`config.mk`:
```
export PLATFORM = ihp-sg13g2
export DESIGN_NAME = sobel_window_hold
export DESIGN_NICKNAME = d
export VERILOG_FILES = /design/src/rtl/sobel_pkg.sv /design/src/rtl/sobel_line_tracker.sv /design/src/rtl/sobel_window_hold.sv
export SDC_FILE = /design/constraint.sdc
export NUM_CORES = 1
export LEC_CHECK = 0
export ABC_AREA = 1
export BUFFER_PORTS_ARGS = -buffer_cell sg13g2_buf_2
export CAP_MARGIN = 20
export CORE_MARGIN = 30
export CORE_UTILIZATION = 30
export CTS_CLUSTER_DIAMETER = 80
export DETAILED_ROUTE_END_ITERATION = 10
export PLACE_DENSITY = 0.58
export SLEW_MARGIN = 20
export SYNTH_ARGS = -nofsm -noshare
export SYNTH_HDL_FRONTEND = slang
export SYNTH_HIERARCHICAL = 1
export SYNTH_SLANG_ARGS = --single-unit
```
`constraint.sdc`:
```
create_clock -name clk -period 2.8 [get_ports clk]
set_clock_uncertainty 0.05 [all_clocks]
set_input_delay 0.28 -clock clk [delete_from_list [all_inputs] [get_ports clk]]
set_output_delay 0.28 -clock clk [all_outputs]
set_load 0.01 [all_outputs]
```
`src/rtl/sobel_pkg.sv`:
```
// Shared defaults and window addressing for the Sobel hold stage.
package sobel_pkg;

  localparam int unsigned DefPixw = 24;
  localparam int unsigned DefRows = 3;
  localparam int unsigned DefCols = 3;

  // Bit offset of window element (r,c) in the flattened window bus; c=0 is the newest column.
  function automatic int unsigned win_idx(input int unsigned r, input int unsigned c,
                                          input int unsigned cols, input int unsigned pixw);
    return (r * cols + c) * pixw;
  endfunction

endpackage

```
`src/rtl/sobel_line_tracker.sv`:
```
// Line position tracker: column counter, window fill level, end/start-of-line handling and the
// sticky line-framing error. State only advances on an accepted pixel.
module sobel_line_tracker
  import sobel_pkg::*;
#(
  parameter int unsigned COLS  = DefCols,
  parameter int unsigned LINEW = 1024,
  parameter int unsigned CW    = $clog2(LINEW)
) (
  input  logic          clk,
  input  logic          reset,
  input  logic          accept_i,
  input  logic          sol_i,
  input  logic          clr_err_i,
  output logic [CW-1:0] col_o,
  output logic          eol_o,
  output logic          full_o,
  output logic          line_err_o
);

  localparam int unsigned FW = $clog2(COLS + 1);
  localparam logic [CW-1:0] LastCol = CW'(LINEW - 1);
  localparam logic [FW-1:0] FullCnt = FW'(COLS);

  logic [CW-1:0] col_q, col_d;
  logic [FW-1:0] fill_q, fill_d;
  logic [FW-1:0] fill_upd;
  logic          err_q, err_d;
  logic          err_set;

  // Column and fill bookkeeping for the pixel currently offered.
  always_comb begin
    col_o    = col_q;
    fill_upd = fill_q;
    err_set  = 1'b0;
    if (sol_i) begin
      col_o    = '0;
      fill_upd = FW'(1);
      // A start of line anywhere but col 0 means the previous line was short.
      err_set  = (col_q != '0);
    end else begin
      fill_upd = (fill_q < FullCnt) ? fill_q + FW'(1) : FullCnt;
    end
    eol_o  = (col_o == LastCol);
    full_o = (fill_upd >= FullCnt);
    col_d  = eol_o ? '0 : col_o + CW'(1);
    // Empty the window at end of line so no window straddles two lines.
    fill_d = eol_o ? '0 : fill_upd;
  end

  // Sticky error: a new error wins over a coincident clear.
  always_comb begin
    err_d = err_q;
    if (accept_i && err_set) begin
      err_d = 1'b1;
    end else if (clr_err_i) begin
      err_d = 1'b0;
    end
  end

  // Tracker state registers.
  always_ff @(posedge clk or negedge reset) begin
    if (!reset) begin
      col_q  <= '0;
      fill_q <= '0;
      err_q  <= 1'b0;
    end else begin
      if (accept_i) begin
        col_q  <= col_d;
        fill_q <= fill_d;
      end
      err_q <= err_d;
    end
  end

  assign line_err_o = err_q;

endmodule

```
`src/rtl/sobel_window_hold.sv`:
```
// Sliding ROWS x COLS pixel window between the row buffers and the Sobel kernel, with
// valid/ready on both sides and line position tracking.
module sobel_window_hold
  import sobel_pkg::*;
#(
  parameter int unsigned ROWS  = DefRows,
  parameter int unsigned COLS  = DefCols,
  parameter int unsigned PIXW  = DefPixw,
  parameter int unsigned LINEW = 1024,
  parameter int unsigned CW    = $clog2(LINEW)
) (
  input  logic                      clk,
  input  logic                      reset,
  input  logic                      en,
  input  logic                      in_valid,
  output logic                      in_ready,
  input  logic [ROWS*PIXW-1:0]      in_pix,
  input  logic                      in_sol,
  output logic                      out_valid,
  input  logic                      out_ready,
  output logic [ROWS*COLS*PIXW-1:0] out_win,
  output logic [CW-1:0]             out_col,
  output logic                      out_eol,
  input  logic                      clr_err,
  output logic                      line_err
);

  logic          accept;
  logic [CW-1:0] trk_col;
  logic          trk_eol;
  logic          trk_full;

  logic          out_valid_q, out_valid_d;
  logic [CW-1:0] out_col_q, out_col_d;
  logic          out_eol_q, out_eol_d;

  logic [PIXW-1:0] win_q [ROWS][COLS];

  // A held window blocks new input unless it is consumed in the same cycle.
  assign in_ready = en & (~out_valid_q | out_ready);
  assign accept   = in_valid & in_ready;

  sobel_line_tracker #(
    .COLS  (COLS),
    .LINEW (LINEW),
    .CW    (CW)
  ) u_tracker (
    .clk        (clk),
    .reset      (reset),
    .accept_i   (accept),
    .sol_i      (in_sol),
    .clr_err_i  (clr_err),
    .col_o      (trk_col),
    .eol_o      (trk_eol),
    .full_o     (trk_full),
    .line_err_o (line_err)
  );

  // Window shift array: column 0 takes the new taps, older columns move one step deeper.
  for (genvar r = 0; r < ROWS; r++) begin : g_row
    for (genvar c = 0; c < COLS; c++) begin : g_col
      if (c == 0) begin : g_newest
        // Newest column loads the incoming tap for this row.
        always_ff @(posedge clk or negedge reset) begin
          if (!reset) begin
            win_q[r][c] <= '0;
          end else if (accept) begin
            win_q[r][c] <= in_pix[r*PIXW +: PIXW];
          end
        end
      end else begin : g_older
        // Older columns take the value of their younger neighbour.
        always_ff @(posedge clk or negedge reset) begin
          if (!reset) begin
            win_q[r][c] <= '0;
          end else if (accept) begin
            win_q[r][c] <= win_q[r][c-1];
          end
        end
      end
      assign out_win[win_idx(r, c, COLS, PIXW) +: PIXW] = win_q[r][c];
    end
  end

  // Output handshake next state: reload on accept, drop valid once consumed.
  always_comb begin
    out_valid_d = out_valid_q;
    out_col_d   = out_col_q;
    out_eol_d   = out_eol_q;
    if (accept) begin
      out_valid_d = trk_full;
      out_col_d   = trk_col;
      out_eol_d   = trk_eol;
    end else if (out_ready) begin
      out_valid_d = 1'b0;
    end
  end

  // Output handshake registers.
  always_ff @(posedge clk or negedge reset) begin
    if (!reset) begin
      out_valid_q <= 1'b0;
      out_col_q   <= '0;
      out_eol_q   <= 1'b0;
    end else begin
      out_valid_q <= out_valid_d;
      out_col_q   <= out_col_d;
      out_eol_q   <= out_eol_d;
    end
  end

  assign out_valid = out_valid_q;
  assign out_col   = out_col_q;
  assign out_eol   = out_eol_q;

endmodule
```
; After elaboration in Yosys (flattened, before gate mapping)
; Cells that the tools add are included.
[word_totals]
regBits = 241
input_bits = 79
out_inout_bits = 230
elab_cells = 38
[op_classes]
addsub = 2
magnitude_cmp = 2
eq_ne = 1
n_mux = 10
bitwise = 4
reduce_logical = 4
[ops]
columns = op, n
row1 = $mux 10, 2
row2 = $add 10x1->10 const B, 1
row3 = $eq 10x10->1 const B, 1
row4 = $reduce_bool 10->1, 1
row5 = $mux 2, 3
row6 = $mux 1, 5
row7 = $reduce_bool 2->1, 2
row8 = $add 2x1->2 const B, 1
row9 = $and 1x1->1, 2
row10 = $ge 2x2->1 const B, 1
row11 = $lt 2x2->1 const B, 1
row12 = $logic_and 1x1->1, 1
row13 = $not 1->1, 1
row14 = $or 1x1->1, 1

; Longest topological paths before layout
; Gate-level depths: netlist of the first run.
[depth]
ltp_word = 6
ltp_mapped = 14
ltp_nobuf = 10

; Modules after synthesis
; Netlist of the first run, hierarchy kept.
[modules_own_cells]
columns = module, instances, cells_each, area_per_inst_um2, seq_area_each_um2
row1 = sobel_window_hold, 1, 1020, 20312.2, 11169.4
row2 = sobel_line_tracker, 1, 100, 1337.2, 636.9

; Least setup slack after synthesis of the first run
; No wires, ideal clock.
[synth_timing]
path_type = input to register
start = in out_ready
end = reg u_tracker.col_q[3]
setup_time_ns = 0.130
arrival_time_ns = 1.399
required_time_ns = 2.620
setup_slack_ns = 1.221
cell_stages = 13
n_path_buf = 6
cell_sequence = inv_2 -> nand2_2 -> buf_8 -> nand3_1 -> buf_8 -> buf_16 -> buf_8 -> inv_1 -> buf_1 -> inv_1 -> buf_1 -> nor3_1 -> xnor2_1
[synth_between]
elab_chain_len = 3
[synth_rtl]
columns = item, line_no
row1 = from (decl), sobel_window_hold.sv:20  ; input logic out_ready,
row2 = $or 1x1->1, sobel_window_hold.sv:40  ; assign in_ready = en & (~out_valid_q | out_ready);
row3 = $and 1x1->1, sobel_window_hold.sv:40
row4 = $and 1x1->1, sobel_window_hold.sv:41  ; assign accept = in_valid & in_ready;
row5 = net accept, sobel_window_hold.sv:28  ; logic accept;
row6 = to (signal assigned), sobel_line_tracker.sv:69  ; col_q <= col_d;
row7 = to (decl), sobel_line_tracker.sv:25  ; logic [CW-1:0] col_q, col_d;
; The timed path passes the listed nets, and every way through them passes these cells.
; A chain may end at the register's enable or synchronous reset.

; Worst setup path in the final report of the first run
[layout_timing]
start = reg out_valid_q (netlist: out_valid)
end = reg win_q, in the netlist out_win[133]
[layout_between]
elab_chain_len = 4
[layout_rtl]
columns = item, line_no
row1 = from (decl), sobel_window_hold.sv:33  ; logic out_valid_q, out_valid_d;
row2 = from (signal assigned), sobel_window_hold.sv:106  ; out_valid_q <= out_valid_d;
row3 = $not 1->1, sobel_window_hold.sv:40
row4 = $or 1x1->1, sobel_window_hold.sv:40
row5 = $and 1x1->1, sobel_window_hold.sv:40
row6 = $and 1x1->1, sobel_window_hold.sv:41
row7 = "to (signal, indexed assignment)", sobel_window_hold.sv:77  ; win_q[r][c] <= win_q[r][c-1];
row8 = to (decl), sobel_window_hold.sv:37  ; logic [PIXW-1:0] win_q [ROWS][COLS];
; Every way passes these cells.

==> out/metrics.cfg, run 1 <==
[sta]
slew_headroom_pct=88.59
drv_fanout=0
fin_crit_sh_pct=60.07
tns_ps=0
rsz0062_at_grt=false
fmax_ghz=0.5945
holdWs_ps=50.09
fin_crit_ps=1682
slew_violations=0
hold_viol=0
worstMarginPinSlew_ps=286.0
setup_viol=0

[route]
dr_wl_metal4_um=560
drcViolationCount=0
via_per_inst=5.999
vias=9448
antenna_left=0
dr.pass1.iters=4
wl_mm=56.19
drt_first_iter_violations=418
wl_metal3_mm=29.49
wl_per_cell_um=35.67
wl_metal2_mm=26.14

[clocking]
cts_resized=0
ctsHoldBuffers=0
cts_setup_buffers=0
cts_root_buffer=buf_8
clk_pin_slew_worst_paths_ps=30
cts_buffers=43
clock_sinks=241
cts_tree=done
cts.path.max_buffers=3
clk_latency_ps=320
htree_levels=3

[global_route]
grt_overflow=0
grt_max_degree=9
antenna_found_initial=0
grt_pass1_wl_mm=81.06
grtUsageTotal_pct=6.675
grt_pass1_vias=10220

[place]
dp_hpwl_mm=46.44
io_buffers=308
gp_congestion=0.6026

[die]
fp.dieH_um=328.6
die_x_um=328.6
rows=71
taps=0
core_mm2=0.07201
start_util_pct=30.06
dieArea_mm2=0.1080
pin_count=309

[logic_synthesis]
synth_area_mm2=0.02165
synth_cell_types=24
syn_inst=1120
yosys_warnings=4
ys_ff_latch=241
syn_avg_cell_area_um2=19.33
syn-num-nets=1199
yosys_most_used_dff=dfrbpq_1
synthTopCellsByArea=dfrbpq_1 (55%), nand2_2 (20%), nand4_1 (12%), buf_16 (4.8%), nand2_1 (2.4%)
synth_top_area_share_pct=54.53
yosysSeqAreaShare_pct=54.53
synth_top_cell_by_area=dfrbpq_1

[worst_setup_path]
arrival_ps=1830
path_class=reg2reg
crit_path_top_delay_cell=buf_1
path_cells=nand2_2 -> buf_1 -> buf_1 -> buf_1 -> buf_1 -> buf_1 -> buf_1 -> nand4_1 -> nand2_2
cp_max_fo=8
crit_required_ps=2950
path_common_cell=buf_1
end_kind=flop
start_kind=flop
slowest_delay_ps=190

[worst_hold_path]
hold_class=in2reg

[power]
p_per_area_mw_per_mm2=409.8
fin_total_pwr_mw=10.76
leakage_nw=3037
peakVddDrop_uv=11420

[finish]
nets=1641
area_delta_synth_final_pct=21.25
drive_gt1_share_pct=49.27
diodes=0

[run]
cap_violations=0

[run_status]
status=finished, final reports clean

## final timing paths
| check | to | depth (start not counted) | startpoint | slack (ps) |
|---|---|---|---|---|
| hold reg to reg | out_win[202] | 2 | out_win[202] | 230 |
| setup reg to reg | out_win[133] | 9 | out_valid | 1120 |
| hold / removal | u_tracker/line_err_o | 2 | clr_err | 50 |
| max in group asynchronous | out_win[13] | 5 | reset | 1660 |
| min in group asynchronous | out_win[28] | 1 | reset | 210 |
| setup / recovery | out_win[133] | 9 | out_valid | 1120 |
## worst max-delay path, delay by kind of cell (launching register included)
family	cells	cell delay (ps)
buffers and inverters	6	1050
and+or+nand+nor	3	270
DFF	1	180
## per-stage QoR
stage | worst slack, ps | instance area, um^2 | util, % | std cells
global placement | 992.8 | 24000 | 33.32 | 1517
floorplan | 1221 | 21650 | - | 1120
finish | 1118 | 26250 | 36.45 | 1575
CTS | 1116 | 26250 | 36.45 | 1575
detailed placement | 924.0 | 24000 | 33.32 | 1517
global route | 970.8 | 26250 | 36.45 | 1575
## logic make-up (layout without fill, tap and decap cells)
kind of cell / Yosys count / in the layout / share of synthesized area [%]
buf+inv: 127 / 582 / 9.252
xor+xnor: 3 / 3 / 0.2011
compound gates: 9 / 9 / 0.3771
flops: 241 / 241 / 54.53
simple gates: 740 / 740 / 35.64
## power by group
part | total, mW | switching (mW) | internal, mW
Clock | 3.71 | 1.17 | 2.54
Sequential | 5.70 | 0.340 | 5.36
Combinational | 1.35 | 0.755 | 0.593
## cell usage after synthesis (2+ instances only)
library cell / instances
nor2b_1: 2
and2_1: 2
buf_4: 2
nand2_1: 71
buf_1: 49
dfrbpq_1: 241
nand2_2: 401
a21oi_1: 3
buf_2: 22
nand3_1: 7
nor2_1: 16
nor3_1: 6
buf_16: 23
xnor2_1: 3
nand4_1: 231
inv_1: 18
buf_8: 11
o21ai_1: 6
## layout make-up
class	count	area, um^2
clock buffers	55	2234
clock inverters	3	19.96
fillers	4582	45760
inverters	20	116.1
multi-input cells	752	7840
flip-flops and latches	241	11810
repair buffers	504	4235
## cell usage in the layout, fill, tap and decap left out, types with 6 or more instances in the layout
| cell type | n |
|---|---|
| inv_1 | 19 |
| buf_2 | 314 |
| dfrbpq_1 | 241 |
| nand4_1 | 231 |
| nand2_2 | 401 |
| buf_16 | 43 |
| buf_8 | 12 |
| nand3_1 | 7 |
| nor3_1 | 6 |
| nor2_1 | 16 |
| o21ai_1 | 6 |
| buf_1 | 189 |
| nand2_1 | 71 |
## metal layers
metal	global-route usage (%)	vias to the layer above	part of all wire [%]
Metal5	0	-	0.0018
Metal2	14.25	4450	47
Metal1	-	4912	-
Metal4	0.03532	2	1.0
Metal3	12.52	84	52
## flip-flops by register name, indices dropped and copies added, names as in the netlist
register and flops:
u_tracker/col_q 10, out_col 10, out_eol 1, out_valid 1, out_win 216, u_tracker/fill_q 2, u_tracker/line_err_o 1
Note: power is estimated with default switching activity, not from simulation.
==> inputs of run 2 (changes only) <==
clock period = 1.6 ns   (was 2.8 ns; I/O delays follow)
==> run 2 against run 1 <==
Clock power is 70% higher. Register-to-register slack worse by 860 ps. Hold slack better by 41 ps. Highest routed layer is now Metal4. Routed wire length increased by 2.5%. Sequential power is 75% higher. Via count up 3.0%. Count of clock-buffer cells in the layout is 2 lower. Non-clock buffer count increased by 90. Largest cell class unchanged.
==> out/metrics.cfg, run 2 (synthesis results as in run 1) <==
[run_status]
status=finished, final reports clean

[place]
dp.cells=1534
io_buffers=308
gp_congestion=0.5979
placed_cell_area_mm2=0.02427
dp_slack_ps=192.3
dp_hpwl_mm=46.06

[finish]
finalNonFillerCells=1662
largest_register_ff_count=216
diodes=0
final_cell_mix=nand2_2 (401), buf_2 (325), dfrbpq_1 (241)
area_delta_synth_final_pct=27.68
final_area_mm2=0.02764
drive_gt1_share_pct=47.71
final_common_cell=nand2_2
nets=1730
fin_util_pct=38.39

[worst_setup_path]
crit_buf_inv=3
path_common_cell=buf_1
end_kind=primary output
path_cells=nand2_2 -> buf_1 -> buf_1 -> and2_1 -> buf_2
crit_required_ps=1390
crit_path_top_delay_cell=dfrbpq_1
crit_family=buffers and inverters
cp_max_fo=8
slowest_delay_ps=190
arrival_ps=1160
start_kind=flop
path_class=reg2out

[global_route]
grt_max_degree=9
grt_overflow=0
grtUsagemetal2_pct=14.67
grt_busiest_layer=Metal2
metal4_usage_pct=0.1491
grt_pass1_wl_mm=83.57
use_metal3_pct=12.78
grt_pass1_vias=10620
grtUsageTotal_pct=6.868
antenna_found_initial=0

[route]
wl_mm=57.60
drcViolationCount=0
wl_per_cell_um=34.65
drt_first_iter_violations=346
via_per_inst=5.856
antenna_left=0
vias=9733
dr.pass1.iters=4

[sta]
setup_slack_ps=233.6
slew_violations=0
hold_viol=0
fin_crit_ps=1366
setup_viol=0
rsz0062_at_grt=false
fin_crit_sh_pct=85.40
drv_fanout=0
holdWs_ps=90.60
fmax_ghz=0.7318
worstMarginPinSlew_ps=334.6
tns_ps=0
slew_headroom_pct=86.66

[clocking]
ctsHoldBuffers=73
clk_latency_ps=320
cts.path.max_buffers=3
cts_tree=done
clock_sinks=241
htree_levels=3
cts_resized=0
cts_root_buffer=buf_8
cts_setup_buffers=0
clk_pin_slew_worst_paths_ps=30
cts_buffers=42

[worst_hold_path]
hold_class=in2reg

[die]
start_util_pct=30.06
fp.dieH_um=328.6
dieArea_mm2=0.1080
rows=71
die_x_um=328.6
taps=0
core_mm2=0.07201
pin_count=309

[power]
fin_total_pwr_mw=18.80
leakage_nw=2987
peakVddDrop_uv=16140
p_per_area_mw_per_mm2=680.0

[run]
cap_violations=0

==> run 2: cell types whose count changed in the layout (fill, tap and decap cells not counted), sizes merged <==
cell and delta:
inv -1, buf +15, dlygate4sd3 +73
==> run 2: worst min-delay path, cell delays in order <==
cell,delay (ps)
buf_2,90
nor2_1,60
nand4_1,60
nand2_2,50
==> run 2: final timing paths <==
kind / cells after the start / slack [ps] / end / from
hold reg to reg: 2 / 230 / out_col[1] / out_col[1]
min in group asynchronous: 2 / 230 / out_win[75] / reset
setup / recovery: 5 / 230 / in_ready / out_valid
hold / removal: 4 / 90 / out_col[7] / in_sol
max in group asynchronous: 5 / 780 / out_win[97] / reset
setup reg to reg: 7 / 260 / out_win[65] / out_valid
==> run 2: routing by layer <==
layer / vias up / wire length (um)
Metal5: - / 0
Metal4: 0 / 831
Metal3: 127 / 29240
Metal2: 4511 / 27530
Metal1: 5095 / -
==> run 2: layout make-up <==
type | count | area [um^2]
inverters | 20 | 116.1
clock inverters | 2 | 16.33
fillers | 4456 | 44370
flip-flops and latches | 241 | 11810
clock buffers | 53 | 2165
repair buffers | 594 | 5699
multi-input cells | 752 | 7840
==> run 2: power by group <==
group	internal [mW]	total, mW	switching, mW
registers	9.38	9.96	0.579
clock network	4.30	6.31	2.01
logic	1.16	2.52	1.36
==> inputs of run 3 (changes only) <==
ABC_AREA = 0   (was 1)
PLACE_DENSITY = 0.59   (was 0.58)
==> run 3 against run 2 <==
Sequential power increased by 9%. First-iteration DRC count decreased by 30%. Synthesized area decreased by 17%. Hold slack got worse by 51 ps. Critical path depth increased by 2. Clock power decreased by 19%. Register-to-register slack improved by 130 ps. Critical endpoint is now out_win[85]. Routed wire length decreased by 28%. Final area decreased by 16%. Sequential cell count unchanged.
==> out/metrics.cfg, run 3 <==
[die]
dieArea_mm2=0.09279
taps=0
pin_count=309
rows=64
core_mm2=0.05911
start_util_pct=30.37
die_x_um=304.6
fp.dieH_um=304.6

[logic_synthesis]
synthTopCellsByArea=dfrbpq_1 (66%), mux2_1 (23%), buf_16 (6.3%), nor2b_1 (0.61%), o21ai_1 (0.45%)
syn_avg_cell_area_um2=30.84
synth_area_mm2=0.01795
synth_common_cells=dfrbpq_1 (241), mux2_1 (228), buf_16 (25)
ys_ff_latch=241
syn_inst=582
syn-num-nets=661
synth_top_cell_by_area=dfrbpq_1
yosys_warnings=4
yosysSeqAreaShare_pct=65.77
synth_cell_types=27
post-synth-top-count-cell=dfrbpq_1
yosys_most_used_dff=dfrbpq_1
synth_top_area_share_pct=65.77

[clocking]
clk_latency_ps=290
cts_tree=done
clock_sinks=241
cts_setup_buffers=0
cts.path.max_buffers=3
clk_pin_slew_worst_paths_ps=30
cts_buffers=40
cts_root_buffer=buf_8
htree_levels=3

[place]
gp_congestion=0.5852
io_buffers=308
dp_hpwl_mm=32.85

[global_route]
grt_overflow=0
grtUsageTotal_pct=5.715
antenna_found_initial=0
grtUsagemetal2_pct=13.14
use_metal3_pct=10.00
grt_busiest_layer=Metal2
grt_pass1_vias=7075
grt_max_degree=9
metal4_usage_pct=0
grt_pass1_wl_mm=59.13

[route]
antenna_left=0
wl_per_cell_um=38.35
vias=6173
via_per_inst=5.732
dr.pass1.iters=4
wl_mm=41.30
drcViolationCount=0
drt_first_iter_violations=241

[finish]
nets=1153
largest_register_ff_count=216
final_cell_mix=buf_2 (322), dfrbpq_1 (241), mux2_1 (228)
diodes=0
final_common_cell=buf_2
fin_util_pct=39.49
drive_gt1_share_pct=35.19
area_delta_synth_final_pct=30.01

[sta]
worstMarginPinSlew_ps=230.9
hold_viol=0
slew_headroom_pct=90.79
fin_crit_ps=1273
tns_ps=0
drv_fanout=0
setup_viol=0
slew_violations=0
fmax_ghz=0.7857
rsz0062_at_grt=false
fin_crit_sh_pct=79.54

[worst_setup_path]
slowest_delay_ps=350
end_kind=flop
arrival_ps=1390
reg2reg_from=out_valid
startpoint=in_valid
ff2ff_setup_slack_ps=390
r2r_end=out_win[85]
crit_required_ps=1720
crit_path_top_delay_cell=dlygate4sd3_1
reg2reg_depth=6
path_class=in2reg
start_kind=input pin
cp_max_fo=8
path_cells=dlygate4sd3_1 -> buf_2 -> and3_1 -> buf_8 -> buf_4 -> buf_1 -> mux2_1

[power]
peakVddDrop_uv=7445
fin_total_pwr_mw=19.32
p_per_area_mw_per_mm2=827.8
leakage_nw=2444

[run_status]
status=finished, final reports clean

[worst_hold_path]
hold_class=in2reg
hold_end=u_tracker/col_q[4]
min_from=in_sol
whs_path_depth=2

[run]
cap_violations=0

[run 3: cell types whose count changed in the layout (fill, tap and decap cells not counted), sizes merged, moves of 3 or more]
cell	previous run	this run
nand4	231	3
nor2b	2	13
inv	22	7
nor3	7	4
a21o	0	5
buf	574	450
o21ai	6	9
or4	0	3
mux2	0	228
nand2	472	11
nor2	16	3
xnor2	3	0
a21oi	3	6
[run 3: metal layers]
metal   part of all wire [%]  wire length (um)
Metal4                  0.55               228
Metal5                     0                 0
Metal3                    48             19790
Metal2                    52             21280
[run 3: power breakdown]
group          switching, mW  internal, mW  total, mW
Combinational           1.45          1.82       3.27
Sequential             0.711          10.2       10.9
Clock                   1.77          3.37       5.13
[run 3: worst max path at each step]
stage | to | slack [ps] | cells past startpoint
after floorplan | u_tracker/col_q[9] | 390 | 9
after global placement | out_win[133] | 300 | 7
after global routing | out_win[85] | 280 | 7
final | out_win[85] | 330 | 7
after detailed placement | out_win[107] | 280 | 7
after CTS | out_win[14] | 340 | 7
[run 3: cells by family after synthesis]
kind of cell,count (synthesis),synth area share [%]
DFF,241,65.77
and+or+nand+nor,57,3.123
muxes,228,23.04
buffers and inverters,36,6.954
AOI/OAI and AO/OA,20,1.112
[run 3: repair_timing]
item / CTS / global route
resized for setup: 0 / 0
setup endpoints to repair: 0 / 0
hold buffers: 72 / 2
endpoints found under the hold margin: 71 / 2
[run 3: critical path, delay by kind of cell]
family / cells / cell delay [ps]
buffers and inverters: 5 / 860
muxes: 1 / 200
and+or+nand+nor: 1 / 170
[run 3: area by class of cell]
| cell class | instances | area [um^2] |
|---|---|---|
| clock buffers | 42 | 1687 |
| clock inverters | 3 | 18.14 |
| fillers | 3446 | 35770 |
| inverters | 4 | 21.77 |
| multi-input cells | 305 | 4897 |
| flip-flops and latches | 241 | 11810 |
| repair buffers | 482 | 4908 |
[run 3: per-stage QoR]
step / setup WS, ps / instance area, um^2 / std cells / hold slack [ps]
3_5_place_dp: 276.7 / 20420 / 958 / 243.1
4_1_cts: 339.2 / 23310 / 1075 / 1.334
3_3_place_gp: 302.5 / 20420 / 958 / 231.1
5_1_grt: 282.1 / 23340 / 1077 / 2.360
6_report: 327.3 / 23340 / 1077 / 39.71
2_1_floorplan: 394.5 / 17950 / 582 / 191.0
